--- src/rtl/washer_pkg.sv ---
// Shared washer definitions: state codes, load codes, actuator bundle.
// Used by the controller, washerTimer and their benches.
package washer_pkg;

  typedef enum logic [3:0] {
    S_IDLE    = 4'd0,
    S_FILL_W  = 4'd1,
    S_WASH    = 4'd2,
    S_DRAIN_W = 4'd3,
    S_FILL_R  = 4'd4,
    S_RINSE   = 4'd5,
    S_DRAIN_R = 4'd6,
    S_SPIN    = 4'd7,
    S_DONE    = 4'd8,
    S_PAUSE   = 4'd9
  } state_t;

  localparam logic [1:0] LOAD_SMALL = 2'b00;
  localparam logic [1:0] LOAD_MED   = 2'b01;
  localparam logic [1:0] LOAD_LARGE = 2'b10;

  typedef struct packed {
    logic fill_valve;
    logic agitate;
    logic drain_pump;
    logic spin_motor;
    logic door_lock;
    logic done;
  } act_t;

  function automatic logic [1:0] load_of(
    input logic [1:0] sel
  );
    return (sel == 2'b11) ? LOAD_LARGE : sel;
  endfunction

  function automatic logic timed(
    input state_t s
  );
    return (s >= S_FILL_W) && (s <= S_SPIN);
  endfunction

  function automatic act_t decode(
    input state_t s
  );
    act_t a;
    a = '0;
    a.fill_valve = (s == S_FILL_W) ||
                   (s == S_FILL_R);
    a.agitate    = (s == S_WASH) ||
                   (s == S_RINSE);
    a.drain_pump = (s == S_DRAIN_W) ||
                   (s == S_DRAIN_R) ||
                   (s == S_SPIN);
    a.spin_motor = (s == S_SPIN);
    a.door_lock  = (s != S_IDLE) &&
                   (s != S_DONE);
    a.done       = (s == S_DONE);
    return a;
  endfunction

endpackage

--- src/rtl/washer_tmr_arm.sv ---
// Timer restart pulse generator with stale-flag guard.
// 'armed' rises ARM_CYC cycles after tmr_rst falls.
module washer_tmr_arm #(
  parameter int ARM_CYC = 2
) (
  input  logic clk,
  input  logic R,
  input  logic enter,
  output logic tmr_rst,
  output logic armed
);

  localparam int W =
    (ARM_CYC < 1) ? 1 : $clog2(ARM_CYC + 1);
  localparam logic [W-1:0] LAST = W'(ARM_CYC);

  logic [W-1:0] cnt_q;

  always_ff @(posedge clk or posedge R) begin
    if (R) begin
      tmr_rst <= 1'b1;
      cnt_q   <= '0;
    end else if (enter) begin
      tmr_rst <= 1'b1;
      cnt_q   <= '0;
    end else begin
      tmr_rst <= 1'b0;
      // count only once the restart pulse is over
      if (!tmr_rst && (cnt_q != LAST))
        cnt_q <= cnt_q + W'(1);
    end
  end

  assign armed = !tmr_rst && (cnt_q == LAST);

endmodule

--- src/rtl/washer_controller.sv ---
// Wash-cycle sequencing FSM; consumer of washerTimer done flags.
// Outputs are registered from the next state (Moore).
module washer_controller
  import washer_pkg::*;
#(
  parameter int NUM_RINSE = 1,
  parameter int ARM_CYC   = 2
) (
  input  logic       clk,
  input  logic       R,
  input  logic       start,
  input  logic       lid_closed,
  input  logic [1:0] cycle_sel,
  input  logic       Tf,
  input  logic       Tw,
  input  logic       Td,
  input  logic       Tr,
  input  logic       Ts,
  output logic       tmr_rst,
  output logic [1:0] tmr_load,
  output logic       fill_valve,
  output logic       agitate,
  output logic       drain_pump,
  output logic       spin_motor,
  output logic       door_lock,
  output logic       done,
  output logic [3:0] state_o
);

  state_t     state_q, state_d;
  state_t     resume_q, resume_d;
  logic [1:0] rinse_q, rinse_d;
  logic [1:0] load_q, load_d;
  act_t       act_q;
  logic       armed;
  logic       restart;
  logic       last_rinse;

  assign last_rinse =
    ({1'b0, rinse_q} + 3'd1) >= 3'(NUM_RINSE);

  always_comb begin
    state_d  = state_q;
    resume_d = resume_q;
    rinse_d  = rinse_q;
    load_d   = load_q;
    unique case (state_q)
      S_IDLE: begin
        if (start && lid_closed) begin
          state_d = S_FILL_W;
          load_d  = load_of(cycle_sel);
          rinse_d = '0;
        end
      end
      S_DONE: begin
        if (!start)
          state_d = S_IDLE;
      end
      S_PAUSE: begin
        if (lid_closed)
          state_d = resume_q;
      end
      default: begin
        // lid open beats any timer flag
        if (!lid_closed) begin
          state_d  = S_PAUSE;
          resume_d = state_q;
        end else if (armed) begin
          case (state_q)
            S_FILL_W:
              if (Tf) state_d = S_WASH;
            S_WASH:
              if (Tw) state_d = S_DRAIN_W;
            S_DRAIN_W:
              if (Td) state_d = S_FILL_R;
            S_FILL_R:
              if (Tf) state_d = S_RINSE;
            S_RINSE:
              if (Tr) state_d = S_DRAIN_R;
            S_DRAIN_R:
              if (Td) begin
                rinse_d = rinse_q + 2'd1;
                state_d = last_rinse ?
                          S_SPIN : S_FILL_R;
              end
            S_SPIN:
              if (Ts) state_d = S_DONE;
            default: ;
          endcase
        end
      end
    endcase
  end

  // hold restart in idle/done/pause, pulse on each timed entry
  assign restart = !timed(state_d) ||
                   (state_d != state_q);

  washer_tmr_arm #(
    .ARM_CYC (ARM_CYC)
  ) u_arm (
    .clk     (clk),
    .R       (R),
    .enter   (restart),
    .tmr_rst (tmr_rst),
    .armed   (armed)
  );

  always_ff @(posedge clk or posedge R) begin
    if (R) begin
      state_q  <= S_IDLE;
      resume_q <= S_IDLE;
      rinse_q  <= '0;
      load_q   <= LOAD_SMALL;
      act_q    <= '0;
    end else begin
      state_q  <= state_d;
      resume_q <= resume_d;
      rinse_q  <= rinse_d;
      load_q   <= load_d;
      act_q    <= decode(state_d);
    end
  end

  assign tmr_load   = load_q;
  assign fill_valve = act_q.fill_valve;
  assign agitate    = act_q.agitate;
  assign drain_pump = act_q.drain_pump;
  assign spin_motor = act_q.spin_motor;
  assign door_lock  = act_q.door_lock;
  assign done       = act_q.done;
  assign state_o    = state_q;

endmodule

--- config.mk ---
export PLATFORM = asap7
export DESIGN_NAME = washer_controller
export DESIGN_NICKNAME = d
export VERILOG_FILES = /design/src/rtl/washer_pkg.sv /design/src/rtl/washer_tmr_arm.sv /design/src/rtl/washer_controller.sv
export SDC_FILE = /design/constraint.sdc
export NUM_CORES = 1
export LEC_CHECK = 0
export BUFFER_PORTS_ARGS = -buffer_cell BUFx2_ASAP7_75t_R
export CORE_UTILIZATION = 60
export CORNER = WC
export DETAILED_ROUTE_END_ITERATION = 16
export GPL_ROUTABILITY_DRIVEN = 0
export MAX_ROUTING_LAYER = M5
export PLACE_DENSITY = 0.91
export SYNTH_ARGS = -nofsm -noshare
export SYNTH_HDL_FRONTEND = slang
export SYNTH_HIERARCHICAL = 1
export SYNTH_MINIMUM_KEEP_SIZE = 0
export SYNTH_SLANG_ARGS = --single-unit
--- constraint.sdc ---
# times in ps, capacitances in fF
create_clock -name clk -period 1470 [get_ports clk]
set_input_delay 73.5 -clock clk [delete_from_list [all_inputs] [get_ports clk]]
set_output_delay 73.5 -clock clk [all_outputs]
set_load 5 [all_outputs]
==> results of run 1 <==
## worst paths after layout
path / end / slack, ps / depth (start not counted)
max in group asynchronous: state_o[2] / 1372 / 2
worst max-delay path: u_arm/cnt_q[1] / 879 / 8
min in group clk: tmr_load[1] / 35 / 2
worst min-delay path: u_arm/tmr_rst / 7 / 2
worst min register to register: tmr_load[0] / 100 / 2
worst max register to register: u_arm/cnt_q[1] / 879 / 8
## Yosys cell counts (all sizes together)
cell type	n	share of area (%)
AND2	6	2.9
AND3	9	4.5
AND4	7	4.1
AND5	1	0.65
AO21	7	3.5
AO22	1	0.81
AO221	1	0.81
AO32	2	1.3
AOI21	6	3.9
AOI211	2	1.9
BUF	7	4.2
DFFASRHQN	19	40
INV	25	7.3
NAND2	6	3.2
NAND3	1	0.89
NOR2	5	2.4
OA21	12	6.8
OA211	4	2.6
OAI21	5	3.2
OR2	1	0.48
OR3	5	2.4
OR4	1	0.56
OR5	2	1.3
TIEHI	2	0.48
## worst reg2reg max path: cells and delay by family, from the launching register on
family,cells,stage delay (ps)
simple gates,4,226
flops,1,185
compound gates,3,134
buf+inv,1,21
## through the flow
stage | utilization (%) | hold slack [ps] | worst slack, ps | area, um^2
after floorplan | - | 54.4 | 937 | 18.8
after CTS | 72.4 | 6.58 | 886 | 21.3
after detailed placement | 71.0 | 86.6 | 897 | 20.9
after global routing | 72.4 | 4.13 | 864 | 21.3
final | 72.4 | 6.56 | 879 | 21.3
after global placement | 71.0 | 84.9 | 909 | 20.9
## area by class of cell
class	instances	area (um^2)	area share [%]
flip-flops and latches	19	7.20	33.8
clock buffers	4	0.423	1.98
multi-input cells	84	8.72	40.9
tie cells	19	0.831	3.90
well taps	40	1.17	5.47
repair buffers	23	1.68	7.86
inverters	25	1.31	6.15
## power groups by stage
stage          Clock [uW]  Combinational (uW)  Sequential, uW
6_report             7.41                34.3            21.3
5_1_grt              7.93                35.7            21.6
4_1_cts              7.51                34.3            21.3
3_5_place_dp            0                34.1            21.6
3_3_place_gp            0                33.8            21.5
2_1_floorplan           0                33.0            19.1
## state kept, by name (all words and copies together) (netlist names)
register	count
resume_q	4
state_o	4
tmr_load	2
u_arm/cnt_q	2
agitate	1
done	1
door_lock	1
drain_pump	1
fill_valve	1
spin_motor	1
u_arm/tmr_rst	1
## cell families (layout without fill, tap and decap cells)
group,after synthesis,after routing,share of synthesized area [%]
and+or+nand+nor,44,44,23.5
AOI/OAI and AO/OA,40,40,24.8
buffers and inverters,32,52,11.5
DFF,19,19,39.8
other,2,19,0.484
## layer usage
metal | vias up | share of wire (%) | wire [um]
M1 | 524 | - | -
M2 | 741 | 33 | 104
M3 | 98 | 56 | 176
M4 | 18 | 8.8 | 28
M5 | 0 | 2.5 | 8
M6 | 0 | 0 | 0
M7 | - | 0 | 0
==> results list, run 1 <==
* Status: finished, final reports clean
- Buffers & Inverters on Critical Path: 1
- Counting tap cells, the placed design contains a total of 210 instances.
- In the layout the commonest cells are BUFx2_ASAP7_75t_R, DFFASRHQNx1_ASAP7_75t_R, TIEHIx1_ASAP7_75t_R, INVx1_ASAP7_75t_R, OA21x2_ASAP7_75t_R.
- Broken down by cell family, the worst path's largest delay share belongs to simple AND/OR/NAND/NOR gates.
- In this run the number of H-tree levels came out at 1.
- The clock passes through at most 2 buffers.
* Post-layout minimum cycle time: 591 ps
- Max FO, Critical Path: 16
- The worst register-to-register path begins at state_o[3].
- By startpoint and endpoint, the worst setup path is classified as flop to flop.
- Hold bufs inserted after CTS: 0
- DRC violation count after routing: 0
* Count of final setup violators: 0
- Global routing consumed, on the M2 layer, 14.6% of the routing resources.
- Biggest cell delay along the critical path: 185 ps
* Pre-antenna DRT Iters: 2
- The internal power of the cells totals 35.7 uW.
* Psw: 27.2 uW
- The initial utilization of the core area, before any placement, comes to 61.4%.
* Slowest cell on the critical path: DFFASRHQNx1_ASAP7_75t_R
* Total inserted antenna cells: 0
* Leakage Power: 0.215 uW
* Number of setup buffers added after CTS: 0
* Combined area of all synthesized cells: 18.1 um^2
* Power density cells: 2960 mW/mm^2
* Synthesized area divided by synthesized cell count: 0.132 um^2
* M4 Usage GRT: 1.52%
* Peak supply drop: 2.03 mV
* Critical path origin: state_o[3]
- The routed layout has 1,381 vias.
* Routed WL per cell: 1.48 um
* Setup repair after global routing missed its margin: no
- Hold Violations, Final: 0
* Data arrival time of the critical path: 632 ps
- The netlist uses 33 different library cells.
* Via density per instance: 6.45
- The detailed router finished its first iteration with 23 violations.
- M3 usage in global routing: 16.1%
* Worst min path class: input pin to asynchronous set/reset pin
* Share of cells above drive strength 1: 37.4%
* Die boundary width: 7.49 um
- The critical path goes through NAND2x1 -> OR5x1 -> OA21x2 -> AO21x2 -> AND3x1 -> AO221x1 -> INVx1 -> AND3x2.
- Fill cells in the final layout number 154.
- From bottom edge to top edge, the die measures 7.49 um.
* Most used routing layer: M3
- Placeable core region: 29.5 um^2
- Flops & latches, synth: 19
- Worst Setup End Kind: flop
* Final non-filler cell total: 214
* Sort of element at the start of the critical path: flop
* Overall Global Routing Usage: 9.19%
- Area growth syn-to-layout: 18.0%
- In the finished design, the share of the clock period the worst path needs comes to 40.2%.
- The count of nets left with antenna violations once routing finished came out at 0.
* Latest clock arrival within the worst-skew pair: 66 ps
* Part of the total power dissipated in sequential elements: 33.9%
- Routed Wire Length: 317 um
* Syn. warnings: 33
- The tree built by TritonCTS fans out to 19 sinks.
- Measured slew at the worst slew-check pin: 218 ps
* Root Buffer: BUFx2_ASAP7_75t_R
* Seq/Total Area, Yosys: 39.8%
* Post-Synthesis Cells: 137
- Clock-pin slew on the worst setup and hold paths: 50 ps
- Final worst clock skew: 6.00 ps
- The number of slew-limit violations in the final report came to 0.
- Die area: 56.1 um^2
* HPWL Detailed: 246 um
- Required @ worst endpoint: 1510 ps
- After routing, the total negative slack on setup checks comes to 0 ps.
- In this run the tool buffered the top-level ports with 23 buffer cells.
- Worst max-slew margin expressed relative to the limit: 32.0%
* Logic gate share of total power: 54.4%
* PnR Total Power: 63.0 uW
- Entering global routing, the biggest net connects 17 pins.
* Clock Power Share: 11.8%
- Summed over all layers, the global routing overflow is 0.
- Post-cts gate resize count: 0
- Number of violations of the max-capacitance limit: 0
* Wire length of the first global-routing pass: 544 um
- Boundary pin count: 24
- Inserted Clock Buffers: 3
- Vias in the first global route: 1,314
- The final layout contains 186 nets.
- CTS tree: built
* Max Clk Rate: 1690 MHz
- Switching share of power: 43.1%
* Site row count: 20
- Leading cell type in the layout, fill and taps excluded: BUFx2_ASAP7_75t_R
Power figures use the tool's default switching activity.
==> run 2: changes to the inputs <==
--- a/config.mk
+++ b/config.mk
@@ -5,13 +5,14 @@
 export SDC_FILE = /design/constraint.sdc
 export NUM_CORES = 1
 export LEC_CHECK = 0
+export ABC_AREA = 1
 export BUFFER_PORTS_ARGS = -buffer_cell BUFx2_ASAP7_75t_R
-export CORE_UTILIZATION = 60
+export CORE_UTILIZATION = 58
 export CORNER = WC
 export DETAILED_ROUTE_END_ITERATION = 16
 export GPL_ROUTABILITY_DRIVEN = 0
 export MAX_ROUTING_LAYER = M5
-export PLACE_DENSITY = 0.91
+export PLACE_DENSITY = 0.87
 export SYNTH_ARGS = -nofsm -noshare
 export SYNTH_HDL_FRONTEND = slang
 export SYNTH_HIERARCHICAL = 1
==> constraint.sdc (replaced) <==
# times in ps, capacitances in fF
create_clock -name clk -period 580 [get_ports clk]
set_input_delay 29 -clock clk [delete_from_list [all_inputs] [get_ports clk]]
set_output_delay 29 -clock clk [all_outputs]
set_load 5 [all_outputs]
==> run 2 against run 1 <==
Die area rose by 28%. Via count rose by 12%. Non-clock buffer count rose by 9. Setup slack got worse by 840 ps. Synthesized area rose by 34%. Final cell count rose by 29%. Critical path depth rose by 5. Critical path type unchanged. Highest routed layer unchanged.
==> results list, run 2 <==
- Overall Global Routing Usage: 9.35% (was 9.19%)
* DRT iter0 DRCs: 23 (unchanged)
- The total overflow reported by the global router came to 0 (unchanged).
- The area growth from synthesis to final layout is 13.9% (was 18.0%).
- Die area: 71.6 um^2 (was 56.1 um^2)
* Worst min path class: input pin to flop (was input pin to asynchronous set/reset pin)
* Routed WL per cell: 1.35 um (was 1.48 um)
- Synth cell count leaders: INVx1_ASAP7_75t_R, NOR2x1_ASAP7_75t_R, DFFASRHQNx1_ASAP7_75t_R (was DFFASRHQNx1_ASAP7_75t_R, INVx1_ASAP7_75t_R, OA21x2_ASAP7_75t_R).
* Flops & latches, synth: 19 (unchanged)
* Measured slew at the worst slew-check pin: 210 ps (was 218 ps)
- Max FO, Critical Path: 4 (was 16)
* CTS HTree Levels: 1 (unchanged)
- Sinks on Clock Net: 19 (unchanged)
- The share of cells above drive strength 1 is 37.1% (was 37.4%).
- The number of global-route vias before repair is 1,519 (was 1,314).
* Root Buffer: BUFx2_ASAP7_75t_R (unchanged)
- The data arrival time of the critical path is 591 ps (was 632 ps).
* Power density cells: 5850 mW/mm^2 (was 2960 mW/mm^2)
- The data required time of the worst path was 628 ps (was 1510 ps).
* Boundary pin count: 24 (unchanged)
- The type of the setup path with the least slack was flop to flop (unchanged).
* Pre-antenna DRT Iters: 2 (unchanged)
* Post-cts gate resize count: 0 (unchanged)
- M2 wire length: 138 um (was 104 um)
* HPWL Detailed: 315 um (was 246 um)
- The most common cell in the netlist is INVx1_ASAP7_75t_R (was DFFASRHQNx1_ASAP7_75t_R).
- The width of the die was 8.46 um (was 7.49 um).
- The worst-skew pair later-pin latency came to 67 ps (was 66 ps).
- DRC violation count after routing: 0 (unchanged)
- The max-cap violation count is 0 (unchanged).
* Starting utilization of the core area: 60.7% (was 61.4%)
- Inserted Clock Buffers: 3 (unchanged)
* Sort of element at the start of the critical path: flop (unchanged)
- The number of distinct library cells after synthesis was 33 (unchanged).
- The number of buffer cells added on primary ports is 23 (unchanged).
- Worst Setup End Kind: flop (unchanged)
- The worst-case clock buffer depth is 2 (unchanged).
* Synth Flop Type: DFFASRHQNx1_ASAP7_75t_R (unchanged)
- Largest net degree at the start of global routing: 17 (unchanged)
- The vias after detailed routing came to 1,547 (was 1,381).
- The tightest slew margin relative to the limit came to 34.3% (was 32.0%).
- Largest cells by area after synthesis: DFFASRHQNx1_ASAP7_75t_R, NOR2x1_ASAP7_75t_R, AOI21x1_ASAP7_75t_R, NAND2x2_ASAP7_75t_R, NAND2x1_ASAP7_75t_R (was DFFASRHQNx1_ASAP7_75t_R, OA21x2_ASAP7_75t_R, INVx1_ASAP7_75t_R, AOI21x1_ASAP7_75t_R, AND3x1_ASAP7_75t_R).
* Fill count: 212 (was 154)
- The share of synthesized registers carrying an async set or reset was 100% (unchanged).
* Post-Synthesis Cells: 182 (was 137)
- The count of endpoints failing setup in the final report was 0 (unchanged).
- The detailed-routed wire length on M4 is 26 um (was 28 um).
- The vertical die dimension was 8.46 um (was 7.49 um).
- Status: finished, final reports clean (unchanged)
- Setup repair after global routing missed its margin: no (unchanged).
- The timing-limited maximum frequency was 1840 MHz (was 1690 MHz).
- The area fraction of the dominant cell type after synthesis came to 29.8% (was 39.8%).
- Hold bufs inserted after CTS: 4 (was 0)
- Routed Wire Length: 372 um (was 317 um)
- The number of rows in the core area was 23 (was 20).
- The final core utilization came to 69.1% (was 72.4%).
- DRT antenna net count: 0 (unchanged)
- The ratio of routed vias to standard cells is 5.63 (was 6.45).
- Total inserted antenna cells: 0 (unchanged)
- Final worst clock skew: 6.26 ps (was 6.00 ps)
- The clock transition at the registers of the reported paths came to 51 ps (was 50 ps).
- The global-route wire length before repair was 650 um (was 544 um).
- The net total in the final layout was 241 (was 186).
* Leakage Power: 0.321 uW (was 0.215 uW)
- Seq/Total Area, Yosys: 29.8% (was 39.8%)
- Leading area contributor after synthesis: DFFASRHQNx1_ASAP7_75t_R (unchanged)
- The count of yosys warnings during synthesis is 33 (unchanged).
- Commonest cells after routing, fill and taps aside: BUFx2_ASAP7_75t_R, INVx1_ASAP7_75t_R, NOR2x1_ASAP7_75t_R, DFFASRHQNx1_ASAP7_75t_R, TIEHIx1_ASAP7_75t_R (was BUFx2_ASAP7_75t_R, DFFASRHQNx1_ASAP7_75t_R, TIEHIx1_ASAP7_75t_R, INVx1_ASAP7_75t_R, OA21x2_ASAP7_75t_R)
- Synthesized area divided by synthesized cell count: 0.133 um^2 (was 0.132 um^2)
* Number of setup buffers added after CTS: 0 (unchanged)
* Hold Violations, Final: 0 (unchanged)
* Placeable core region: 39.9 um^2 (was 29.5 um^2)
- The number of slew-limit violations in the final report is 0 (unchanged).
* CTS tree: built (unchanged)
* Post-layout minimum cycle time: 543 ps (was 591 ps)
- Combined area of all synthesized cells: 24.2 um^2 (was 18.1 um^2)
* Crit share post-route: 93.7% (was 40.2%)
- Peak supply drop: 1.64 mV (was 2.03 mV)
- The leading cell type in the layout, fill and taps excluded is BUFx2_ASAP7_75t_R (unchanged).
- Total Negative Setup Slacks: 0 ps (unchanged)
- M3 routed WL: 191 um (was 176 um)
[run 2: changes by cell type after synthesis, moves of 5 or more]
cell                 change
OAI21x1_ASAP7_75t_R      +5
OA21x2_ASAP7_75t_R       -9
INVx1_ASAP7_75t_R        +7
AOI21x1_ASAP7_75t_R      +7
NOR2x2_ASAP7_75t_R       +9
NAND2x2_ASAP7_75t_R      +9
NOR2x1_ASAP7_75t_R      +15
NAND2x1_ASAP7_75t_R     +10
[run 2: power breakdown]
| group | internal, uW | switching [uW] |
|---|---|---|
| registers | 37.6 | 4.57 |
| logic | 37.0 | 67.3 |
| clock network | 5.47 | 9.05 |
| total | 80.0 | 80.9 |
[run 2: kinds of logic (layout without fill, tap and decap cells)]
kind of cell / count (synthesis) / after routing / share of synthesized area (%)
other: 2 / 19 / 0.361
buffers and inverters: 44 / 74 / 15.8
AO/OA/AOI/OAI: 35 / 35 / 16.1
AND/OR/NAND/NOR: 82 / 82 / 38.0
flip-flops: 19 / 19 / 29.8
[run 2: critical path, stage by stage (launching register included)]
cell                     delay, ps
DFFASRHQNx1_ASAP7_75t_R        118
INVx1_ASAP7_75t_R               32
AND3x1_ASAP7_75t_R              53
AND2x4_ASAP7_75t_R              36
OAI21x1_ASAP7_75t_R             31
AOI21x1_ASAP7_75t_R             32
NAND3x1_ASAP7_75t_R             21
AOI21x1_ASAP7_75t_R             46
OAI21x1_ASAP7_75t_R             28
AOI21x1_ASAP7_75t_R             26
OAI21x1_ASAP7_75t_R             33
NOR2x1_ASAP7_75t_R              26
NAND2x1_ASAP7_75t_R             23
NAND2x2_ASAP7_75t_R             19
[run 2: final cells by class]
| cell class | instances | area, um^2 | area share, % |
|---|---|---|---|
| Multi-Input combinational cell | 117 | 13.1 | 47.5 |
| Sequential cell | 19 | 7.20 | 26.1 |
| Clock buffer | 4 | 0.292 | 1.06 |
| Timing Repair Buffer | 32 | 2.38 | 8.62 |
| Tie cell | 19 | 0.831 | 3.02 |
| Tap cell | 46 | 1.34 | 4.87 |
| Inverter | 38 | 2.42 | 8.78 |
[run 2: per-stage QoR]
stage | power, uW | area (um^2) | worst slack (ps) | hold WS [ps] | cells
after floorplan | 139 | 24.9 | 63.3 | 9.91 | 199
final | 161 | 27.6 | 36.5 | 9.47 | 275
after CTS | 162 | 27.6 | 33.0 | 7.41 | 275
after detailed placement | 148 | 27.0 | 34.4 | 42.4 | 267
after global placement | 147 | 27.0 | 47.4 | 41.9 | 267
after global routing | 168 | 27.6 | 15.3 | 5.70 | 275
[run 2: final timing paths]
| check | slack [ps] | to | startpoint | cells past startpoint |
|---|---|---|---|---|
| worst max-delay path | 37 | u_arm/cnt_q[1] | u_arm/cnt_q[1] | 13 |
| worst min-delay path | 9 | state_o[3] | start | 2 |
| worst max register to register | 37 | u_arm/cnt_q[1] | u_arm/cnt_q[1] | 13 |
| worst min register to register | 84 | tmr_load[1] | tmr_load[1] | 1 |
| max in group asynchronous | 497 | resume_q[3] | R | 3 |
| min in group asynchronous | 13 | u_arm/cnt_q[1] | R | 4 |
[run 2: layer usage]
| layer | share of wire (%) | global-route usage (%) | vias to the layer above |
|---|---|---|---|
| M4 | 7.0 | 1.74 | 17 |
| M3 | 51 | 15.1 | 68 |
| M5 | 4.0 | 1.70 | 0 |
| M2 | 37 | 16.1 | 829 |
| M7 | 0 | - | - |
| M6 | 0 | - | 0 |
| M1 | - | - | 633 |
==> run 3: changes to the inputs <==
--- a/config.mk
+++ b/config.mk
@@ -5,14 +5,15 @@
 export SDC_FILE = /design/constraint.sdc
 export NUM_CORES = 1
 export LEC_CHECK = 0
-export ABC_AREA = 1
+export ABC_AREA = 0
 export BUFFER_PORTS_ARGS = -buffer_cell BUFx2_ASAP7_75t_R
-export CORE_UTILIZATION = 58
+export CORE_UTILIZATION = 56
 export CORNER = WC
 export DETAILED_ROUTE_END_ITERATION = 16
 export GPL_ROUTABILITY_DRIVEN = 0
 export MAX_ROUTING_LAYER = M5
 export PLACE_DENSITY = 0.87
+export REMOVE_ABC_BUFFERS = 1
 export SYNTH_ARGS = -nofsm -noshare
 export SYNTH_HDL_FRONTEND = slang
 export SYNTH_HIERARCHICAL = 1
==> run 3 against run 2 <==
Setup slack improved by 12 ps. Clock power rose by 32%. Highest routed layer unchanged. Non-clock buffer count rose by 3. Global-route usage fell by 0.055 points. Hold slack improved by 2.4 ps. Clock-buffer cell count did not move. Maximum frequency rose by 2.3%. Register-to-register slack improved by 12 ps. Final cell count fell by 18%.
==> results list, run 3 (same netlist as run 1, synthesis figures left out) <==
- Status: finished, final reports clean (unchanged)
- The worst-case clock buffer depth came to 2 (unchanged).
- The top-level I/O count came to 24 (unchanged).
- The final HPWL from detailed placement came to 276 um (was 315 um).
* Number of violations of the max-capacitance limit: 0 (unchanged)
* Total Negative Setup Slacks: 0 ps (unchanged)
- The root buffer selected by CTS is BUFx2_ASAP7_75t_R (unchanged).
- The count of endpoints failing setup in the final report came to 0 (unchanged).
* DRC violation count after routing: 0 (unchanged)
* Worst max-slew margin expressed relative to the limit: 35.2% (was 34.3%)
- Required @ worst endpoint: 628 ps (about the same)
- The timing-limited maximum frequency was 1880 MHz (was 1840 MHz).
- Post-layout minimum cycle time: 531 ps (was 543 ps)
* Placed Area: 21.6 um^2 (was 27.0 um^2)
- The launch instance of the worst register-to-register path is u_arm/cnt_q[1] (unchanged).
- CTS HTree Levels: 1 (unchanged)
* Final non-filler cell total: 226 (was 275)
* Crit share post-route: 91.6% (was 93.7%)
- Placed cell count: 219 (was 267)
- Commonest cells after routing, fill and taps aside: BUFx2_ASAP7_75t_R, DFFASRHQNx1_ASAP7_75t_R, TIEHIx1_ASAP7_75t_R, INVx1_ASAP7_75t_R, OA21x2_ASAP7_75t_R (was BUFx2_ASAP7_75t_R, INVx1_ASAP7_75t_R, NOR2x1_ASAP7_75t_R, DFFASRHQNx1_ASAP7_75t_R, TIEHIx1_ASAP7_75t_R).
- The vias after detailed routing is 1,409 (was 1,547).
- Site row count: 20 (was 23)
- The cell with the largest stage delay on the worst path is DFFASRHQNx1_ASAP7_75t_R (unchanged).
* Inserted Clock Buffers: 3 (unchanged)
- The kind of start point of the critical path is a flop (unchanged).
- The final core utilization came to 73.3% (was 69.1%).
* PnR Total Power: 164 uW (was 161 uW)
- The combined global-route utilization of all metal layers was 9.30% (was 9.35%).
- Max FO, Critical Path: 4 (unchanged)
* Crit Path Class: flop to flop (unchanged)
- Share of cells above drive strength 1: 41.4% (was 37.1%)
- Largest net degree at the start of global routing: 17 (unchanged)
* Y dimension of the die: 7.68 um (was 8.46 um)
* Cells on worst reg2reg path: 10 (was 13)
* Critical Path, Cell by Cell: INVx1 -> AND3x1 -> NAND2x1 -> OR5x1 -> OA21x2 -> AO21x2 -> AND3x1 -> AO221x1 -> INVx1 -> AND3x2 (was INVx1 -> AND3x1 -> AND2x4 -> OAI21x1 -> AOI21x1 -> NAND3x1 -> AOI21x1 -> OAI21x1 -> AOI21x1 -> OAI21x1 -> NOR2x1 -> NAND2x1 -> NAND2x2)
* Routed WL per cell: 1.52 um (was 1.35 um)
- The CTS tree is built (unchanged).
- Final Max Tran Viols: 0 (unchanged)
- Starting utilization of the core area: 59.6% (was 60.7%)
- The global-route wire length before repair is 554 um (was 650 um).
- The number of instances resized during post-cts repair was 0 (unchanged).
* Routed Wire Length: 344 um (was 372 um)
- Number of nets in the finished design: 198 (was 241)
- Vias in the first global route: 1,305 (was 1,519)
* Biggest cell delay along the critical path: 104 ps (was 118 ps)
* Die boundary width: 7.68 um (was 8.46 um)
* Die area: 59.0 um^2 (was 71.6 um^2)
- Clock-pin slew on the worst setup and hold paths: 52 ps (was 51 ps)
* Worst Setup End Kind: flop (unchanged)
* DRT iter0 DRCs: 21 (was 23)
* Area growth syn-to-layout: 22.9% (was 13.9%)
* Switching share of power: 43.2% (was 50.2%)
* Psw: 71.0 uW (was 80.9 uW)
- Peak supply drop: 5.32 mV (was 1.64 mV)
- Logic gate share of total power: 58.5% (was 64.8%)
- The worst-skew pair later-pin latency is 68 ps (was 67 ps).
- The number of buffer cells added on primary ports was 23 (unchanged).
- The internal power of the cells came to 92.9 uW (was 80.0 uW).
- The portion of total power attributed to sequential cells was 29.8% (was 26.1%).
- The register-to-register setup slack is 49 ps (was 37 ps).
- Leakage Power: 0.230 uW (was 0.321 uW)
* DRT antenna net count: 0 (unchanged)
* Remaining global-route overflow: 0 (unchanged)
* Placeable core region: 30.3 um^2 (was 39.9 um^2)
- The leading cell type in the layout, fill and taps excluded is BUFx2_ASAP7_75t_R (unchanged).
- Finished Cell Area: 22.2 um^2 (was 27.6 um^2)
- The number of detailed-routing iterations run before antenna repair is 2 (unchanged).
- The part of the power in the clock network came to 11.7% (was 9.0%).
* Setup repair after global routing missed its margin: no (unchanged)
- Number of setup buffers added after CTS: 0 (unchanged)
- The final hold violation count is 0 (unchanged).
- Data arrival time of the critical path: 579 ps (was 591 ps)
* Worst min path class: input pin to asynchronous set/reset pin (was input pin to flop)
* Sinks on Clock Net: 19 (unchanged)
* Power density cells: 7390 mW/mm^2 (was 5850 mW/mm^2)
* Total inserted antenna cells: 0 (unchanged)
- The worst reg2reg path endpoint is u_arm/cnt_q[1] (unchanged).
- The setup clock skew after layout is 6.08 ps (was 6.26 ps).
- The transition at the pin with the smallest max-transition slack was 207 ps (was 210 ps).
- The ratio of routed vias to standard cells was 6.23 (was 5.63).
==> run 3: cell count changes in the layout (fill, tap and decap cells not counted), sizes merged, moves of 5 or more <==
cell / previous run / this run
NOR2: 29 / 5
NAND2: 25 / 6
INV: 38 / 25
OA21: 3 / 12
AOI21: 13 / 6
AND4: 1 / 7
OAI21: 10 / 5
==> run 3: area by class of cell <==
type                    instances  area, um^2
inverters                      25        1.31
repair buffers                 35        2.57
multi-input cells              84        8.72
tie cells                      19       0.831
flip-flops and latches         19        7.20
fillers                       147        8.11
clock buffers                   4       0.423
well taps                      40        1.17
==> run 3: layer usage <==
| metal | track usage, % | part of all wire, % | up-vias | routed length [um] |
|---|---|---|---|---|
| M7 | - | 0 | - | 0 |
| M6 | - | 0 | 0 | 0 |
| M5 | 2.09 | 3.5 | 0 | 12 |
| M4 | 1.84 | 10 | 21 | 35 |
| M3 | 16.2 | 56 | 106 | 191 |
| M2 | 14.3 | 31 | 734 | 106 |
| M1 | - | - | 548 | - |
==> run 3: power groups by stage <==
stage	sequential, uW	combinational, uW	clock [uW]
global placement	49.6	93.6	0
finish	49.0	96.0	19.2
global route	49.5	99.3	20.4
floorplan	52.6	73.0	0
detailed placement	49.9	95.3	0
CTS	49.0	95.8	19.6
==> run 3: timing repair <==
item                       CTS  global route
hold buffers                 3             0
hold endpoints to repair     4             0
setup endpoints to repair    0             0
==> run 3: per-stage QoR <==
step / setup WS [ps] / hold slack [ps]
final: 48.9 / 11.9
after CTS: 53.2 / 11.0
after floorplan: 23.7 / 9.91
after detailed placement: 57.8 / 41.8
after global placement: 67.4 / 41.6
after global routing: 39.2 / 7.60
==> run 3: how the worst max path moves through the flow <==
stage	startpoint	to	slack, ps
3_3_place_gp	state_o[0]	u_arm/cnt_q[1]	67
2_1_floorplan	state_o[2]	u_arm/cnt_q[1]	24
3_5_place_dp	u_arm/cnt_q[1]	u_arm/cnt_q[1]	58
4_1_cts	u_arm/cnt_q[1]	u_arm/cnt_q[1]	53
5_1_grt	u_arm/cnt_q[1]	u_arm/cnt_q[1]	39
6_report	u_arm/cnt_q[1]	u_arm/cnt_q[1]	49
==> run 3: critical path, delay by kind of cell (launching register included) <==
family	cells	cell delay [ps]
simple gates	5	230
compound gates	3	136
flops	1	104
buf+inv	2	40
